File: src/rtl/div_acc.sv
// Iterative restoring divider that replaces the software divide loop and injects
// a four-pair A/C instruction sequence leaving M[1]=Q, M[2]=R and D=R.
module div_acc #(
  parameter int DW        = 16,
  parameter int OPW       = 15,
  parameter int STEP_BITS = 1
) (
  input  logic          Clk,
  input  logic          Reset_N,
  input  logic          StartDiv102,
  input  logic [DW-1:0] Divident,
  input  logic [DW-1:0] Divisor,
  input  logic          RstCtrlJmp103,
  output logic          SelAccInst101,
  output logic [DW-1:0] Inst0FromAcc101,
  output logic [DW-1:0] Inst1FromAcc101,
  output logic          AccStall,
  output logic          DivByZero,
  output logic [1:0]    dbg_state_o
);

  localparam int NSTEP = OPW / STEP_BITS;
  localparam int CW    = $clog2(NSTEP + 1);

  typedef enum logic [1:0] {S_IDLE, S_DIV, S_FIX, S_INJ} state_t;

  state_t         state_q, state_d;
  logic [CW-1:0]  cnt_q, cnt_d;
  logic [1:0]     pair_q, pair_d;
  logic [OPW-1:0] dvd_q, dvd_d;
  logic [OPW-1:0] rem_q, rem_d;
  logic [OPW-1:0] dsr_q, dsr_d;
  logic [OPW-1:0] qres_q, qres_d;
  logic [OPW-1:0] nres_q, nres_d;
  logic           dzero_q, dzero_d;
  logic           dbz_q, dbz_d;

  logic [OPW-1:0] step_dvd, step_rem;
  logic [OPW:0]   trial;

  // dvd_q shifts the dividend out at the top while quotient bits enter at the bottom.
  always_comb begin
    step_dvd = dvd_q;
    step_rem = rem_q;
    trial    = '0;
    for (int i = 0; i < STEP_BITS; i++) begin
      trial    = {step_rem, step_dvd[OPW-1]};
      step_dvd = {step_dvd[OPW-2:0], 1'b0};
      if (trial >= {1'b0, dsr_q}) begin
        trial       = trial - {1'b0, dsr_q};
        step_dvd[0] = 1'b1;
      end
      step_rem = trial[OPW-1:0];
    end
  end

  always_comb begin
    state_d = state_q;
    cnt_d   = cnt_q;
    pair_d  = pair_q;
    dvd_d   = dvd_q;
    rem_d   = rem_q;
    dsr_d   = dsr_q;
    qres_d  = qres_q;
    nres_d  = nres_q;
    dzero_d = dzero_q;
    dbz_d   = 1'b0;
    case (state_q)
      S_IDLE: begin
        if (StartDiv102 && !RstCtrlJmp103) begin
          if (Divisor == '0) begin
            dbz_d = 1'b1;
          end else begin
            state_d = S_DIV;
            cnt_d   = '0;
            dvd_d   = Divident[OPW-1:0];
            rem_d   = '0;
            dsr_d   = Divisor[OPW-1:0];
            dzero_d = (Divident == '0);
          end
        end
      end
      S_DIV: begin
        if (RstCtrlJmp103) begin
          state_d = S_IDLE;
        end else begin
          dvd_d = step_dvd;
          rem_d = step_rem;
          cnt_d = cnt_q + CW'(1);
          if (cnt_q == CW'(NSTEP - 1)) state_d = S_FIX;
        end
      end
      S_FIX: begin
        // Do-while semantics: the loop body runs once more than floor division implies.
        if (RstCtrlJmp103) begin
          state_d = S_IDLE;
        end else begin
          state_d = S_INJ;
          pair_d  = 2'd0;
          if (dzero_q) begin
            qres_d = OPW'(1);
            nres_d = dsr_q;
          end else if (rem_q != '0) begin
            qres_d = dvd_q + OPW'(1);
            nres_d = dsr_q - rem_q;
          end else begin
            qres_d = dvd_q;
            nres_d = '0;
          end
        end
      end
      S_INJ: begin
        pair_d = pair_q + 2'd1;
        if (pair_q == 2'd3) state_d = S_IDLE;
      end
      default: state_d = S_IDLE;
    endcase
  end

  always_ff @(posedge Clk or negedge Reset_N) begin
    if (!Reset_N) begin
      state_q <= S_IDLE;
      cnt_q   <= '0;
      pair_q  <= '0;
      dvd_q   <= '0;
      rem_q   <= '0;
      dsr_q   <= '0;
      qres_q  <= '0;
      nres_q  <= '0;
      dzero_q <= 1'b0;
      dbz_q   <= 1'b0;
    end else begin
      state_q <= state_d;
      cnt_q   <= cnt_d;
      pair_q  <= pair_d;
      dvd_q   <= dvd_d;
      rem_q   <= rem_d;
      dsr_q   <= dsr_d;
      qres_q  <= qres_d;
      nres_q  <= nres_d;
      dzero_q <= dzero_d;
      dbz_q   <= dbz_d;
    end
  end

  // nres_q holds -R, so pair2 loads it into A and the C-instruction negates it into D.
  always_comb begin
    SelAccInst101   = (state_q == S_INJ);
    AccStall        = (state_q != S_IDLE);
    DivByZero       = dbz_q;
    dbg_state_o     = state_q;
    Inst0FromAcc101 = '0;
    Inst1FromAcc101 = '0;
    if (state_q == S_INJ) begin
      case (pair_q)
        2'd0: begin
          Inst0FromAcc101 = {{(DW-OPW){1'b0}}, qres_q};
          Inst1FromAcc101 = DW'(16'hEC10);
        end
        2'd1: begin
          Inst0FromAcc101 = DW'(16'h0001);
          Inst1FromAcc101 = DW'(16'hE308);
        end
        2'd2: begin
          Inst0FromAcc101 = {{(DW-OPW){1'b0}}, nres_q};
          Inst1FromAcc101 = DW'(16'hECD0);
        end
        default: begin
          Inst0FromAcc101 = DW'(16'h0002);
          Inst1FromAcc101 = DW'(16'hE308);
        end
      endcase
    end
  end

endmodule

File: config.mk
export PLATFORM = asap7
export DESIGN_NAME = div_acc
export DESIGN_NICKNAME = d
export VERILOG_FILES = /design/src/rtl/div_acc.sv
export SDC_FILE = /design/constraint.sdc
export NUM_CORES = 1
export LEC_CHECK = 0
export BUFFER_PORTS_ARGS = -buffer_cell BUFx4_ASAP7_75t_R
export CORE_AREA = 1 1 17.5 17.7
export CORNER = BC
export CTS_CLUSTER_SIZE = 25
export DETAILED_ROUTE_END_ITERATION = 10
export DIE_AREA = 0 0 18.5 18.7
export HOLD_SLACK_MARGIN = 2.0
export PLACE_DENSITY = 0.54
export REMOVE_ABC_BUFFERS = 1
export SLEW_MARGIN = 20
export SYNTH_ARGS = -nofsm -noshare
export SYNTH_HDL_FRONTEND = slang
export SYNTH_SLANG_ARGS = --single-unit
File: constraint.sdc
# times in ps, capacitances in fF
create_clock -name Clk -period 440 [get_ports Clk]
set_input_delay 22 -clock Clk [delete_from_list [all_inputs] [get_ports Clk]]
set_output_delay 22 -clock Clk [all_outputs]
set_load 3 [all_outputs]
==> metrics.md <==
| Metric | Value |
|---|---|
| Outcome | complete, no violations |
| Synth unique cells | 44 |
| Share of cells above drive strength 1 | between 30% and 40% |
| Count leader, synth | DFFASRHQNx1 |
| Setup WS post-layout | ~110 ps |
| Fmax | ~3000 MHz |
| Slew HR | between 40% and 50% |
| Fin. Hold Viols | 0 |
| Main synth FF type | DFFASRHQNx1 |
| Fraction of the mapped netlist area in adder cells | about 2.2% |
| Mapped Area | around 97 sq um |
| # diodes | 0 |
| GR Util M2 | approximately a fifth |
| Setup_tns | 0 ps |
| Routed Wire Length | roughly 2300 microns |
| Yosys warns | 1 |
| PwrDens | ~24000 nW/um^2 |
| Tightest Hold Check Type | input port to flop |
| Worst path max stage delay | between 70 and 80 ps |
| ANT nets after route | 0 |
| GRT M3 Usage | ~16% |
| IO Port Bufs | between 60 and 70 |
| CTS H-Tree Depth | 3 |
| Via density per instance | 7.40 |
| Starting Density | between 30% and 40% |
| Reg-to-Reg Start | dsr_q[0]$_DFFE_PN0P_ |
| Setup crit start | dbg_state_o[1]$_DFFE_PN0P_ |
| Worst setup SP type | flop |
| CTS max path bufs | 2 |
| RePlAce Congestion | approximately 0.56 |
| Largest net degree at the start of global routing | between 80 and 90 |
| Worst path arrival time | a little over 300 ps |
| Wire per inst | 2.37 microns |
| Leading area contributor after synthesis | DFFASRHQNx1 |
| Die footprint | 346 sq um |
| Hold Path Sink | dvd_q[10]$_DFFE_PN0P_ |
| Number of DRC markers in iteration 0 | between 150 and 200 |
| Register-to-Register Path Depth | 10 |
| Post-synth top area share | about a third |
| First-pass GRT wire length | approximately 3500 microns |
| Asr flop ratio synth | 100% |
| Aggregate global routing overflow | 0 |
| GR peak layer | M2 |
| Largest family of logic cells by synthesized area | compound AO/OA/AOI/OAI gates |
| Max-Cap Viols | 0 |
| Die Span Y | approximately 19 microns |
| CTS Buf Count | 9 |
| CP Class | flop to primary output |
| Simple-gate share of the synthesized area | around 18% |
| Skew-Pair Late Insertion Delay | around 50 ps |
| Main area contributors after synthesis | DFFASRHQNx1 (33%), XNOR2x2 (8.0%), NAND2x1 (5.2%) |
| Crit path required time | 418 ps |
| FF+latch count, synth | 85 |
| Leakage | roughly 60 nW |
| Pre-CTS WS | approximately 130 ps |
| Drt drc | 0 |
| RR Endpoint | rem_q[3]$_DFFE_PN0P_ |
| Final nets | approximately 880 |
| Max Slew Vio Count | 0 |
| Worst R2R Setup Slack | ~120 ps |
| Vias | just over 7k |
| Row cnt | 61 |
| Crit-path slowest cell | DFFASRHQNx1 |
| Die Wd | between 15 and 20 microns |
| Worst slew pin tran | between 150 and 200 ps |
| Mapped Avg Cell Area | around 0.14 sq um |
| I/O pin count | 73 |
| Detail Placement HPWL | roughly 1700 microns |
| Worst Hold Launch | Divident[10] |
| Post-synth top cells | DFFASRHQNx1 (85), INVx1 (61), NAND2x1 (57) |
| Worst path cell trace | NOR2x1, AND2x2, NAND2x1, OAI22x1, BUFx4 |
| Final setup fails | 0 |
| CTS root buf | BUFx4 |
| Gate Count Post-Synth | 700 |
| XOR/XNOR share of the synthesized area | a little under a tenth |
| Final Cycle Share | between 70% and 80% |
| Core area | about 270 sq um |
| Synth-to-layout area growth | 14.5% |
| Register clock-pin slew on the reported worst setup and hold paths | about 24 ps |
| Hold Slack | 3.91 ps |
| Compound-gate portion of the synthesized area | approximately 28% |
| Critical Path End Type | primary output |
| CTS Sinks | between 80 and 90 |
| Min Tclk post-route | 333 ps |
| Hold depth | 4 |
| Vias in the first global route | between 6k and 7k |
| Postcts setup bufs | 0 |
| GR Util All Layers | 8.06% |
| Sequential share of the synthesized area | 33.4% |
| Router iterations before antenna repair | 4 |
| TritonCTS clock tree | built |
| Final Skew | roughly 4.3 ps |
| GR Layer Usage M4 | 1.91% |
| VDD IR max | just under 8000 uV |
| RSZ-0062 raised after global routing | false |
| Worst-path fanout max | 14 |
registers in the layout, indices dropped and copies added (netlist names):
register	flops
DivByZero	1
cnt_q	4
dzero_q	1
nres_q	15
dvd_q	15
dbg_state_o	2
dsr_q	15
rem_q	15
qres_q	15
pair_q	2
cell families after synthesis:
logic type	after synthesis
other cells	2
compound gates	221
simple gates	192
xor+xnor	55
flops	85
fa+ha+maj	15
buf+inv	130
through the flow:
step | area [sq um] | utilization (%) | std cells | total power, mW
after floorplan | 94.9 | - | 723 | 2.25
after global routing | 111 | 40.8 | 973 | 2.80
after CTS | 110 | 40.6 | 968 | 2.70
after global placement | 105 | 38.9 | 914 | 2.50
after detailed placement | 105 | 38.9 | 914 | 2.50
final | 111 | 40.8 | 973 | 2.70
critical path: cells and delay by family (launching register included):
kind | cells | cell delay, ps
compound gates | 1 | 23
buf+inv | 1 | 28
flops | 1 | 73
simple gates | 3 | 126
where the power goes:
part,switching (mW),internal (mW),total (mW)
combinational,0.859,0.931,1.79
sequential,0.246,0.468,0.714
clock,0.118,0.0762,0.194
placed cells by master (no fill, tap or decap), types with 24 or more instances in the layout:
cell and n:
AND2x2 49, BUFx4 75, XNOR2x2 48, AO21x1 46, DFFASRHQNx1 85, AOI21x1 24, TIEHIx1 85, INVx1 61
BUFx2 44, AO32x1 28, NAND2x1 57, OR3x1 27
routing by layer:
layer | wire, microns | vias to the layer above
M1 | - | 2662
M3 | 1120 | 340
M6 | 0 | 0
M4 | 156 | 42
M2 | 992 | 4160
M7 | 0 | -
M5 | 40 | 0
area by class of cell:
class	instances	area (sq um)
flip-flops and latches	85	32.2
well taps	122	3.56
inverters	64	2.86
repair buffers	112	10.1
fillers	1382	161
tie cells	91	3.98
clock inverters	5	0.700
clock buffers	11	1.22
multi-input cells	483	55.9
worst max path at each step:
| stage | endpoint | cells after the start |
|---|---|---|
| after detailed placement | rem_q[3]$_DFFE_PN0P_ | 10 |
| after global placement | rem_q[3]$_DFFE_PN0P_ | 10 |
| after floorplan | rem_q[3]$_DFFE_PN0P_ | 10 |
| final | Inst0FromAcc101[8] | 5 |
| after CTS | Inst0FromAcc101[8] | 5 |
| after global routing | Inst0FromAcc101[8] | 5 |
repair_timing:
| action | in CTS | in global routing |
|---|---|---|
| hold endpoints to repair | 23 | 6 |
| endpoints found under the setup margin | 0 | 0 |
| gates resized for setup | 0 | 0 |
| hold buffers | 38 | 5 |
Power figures use the tool's default switching activity.
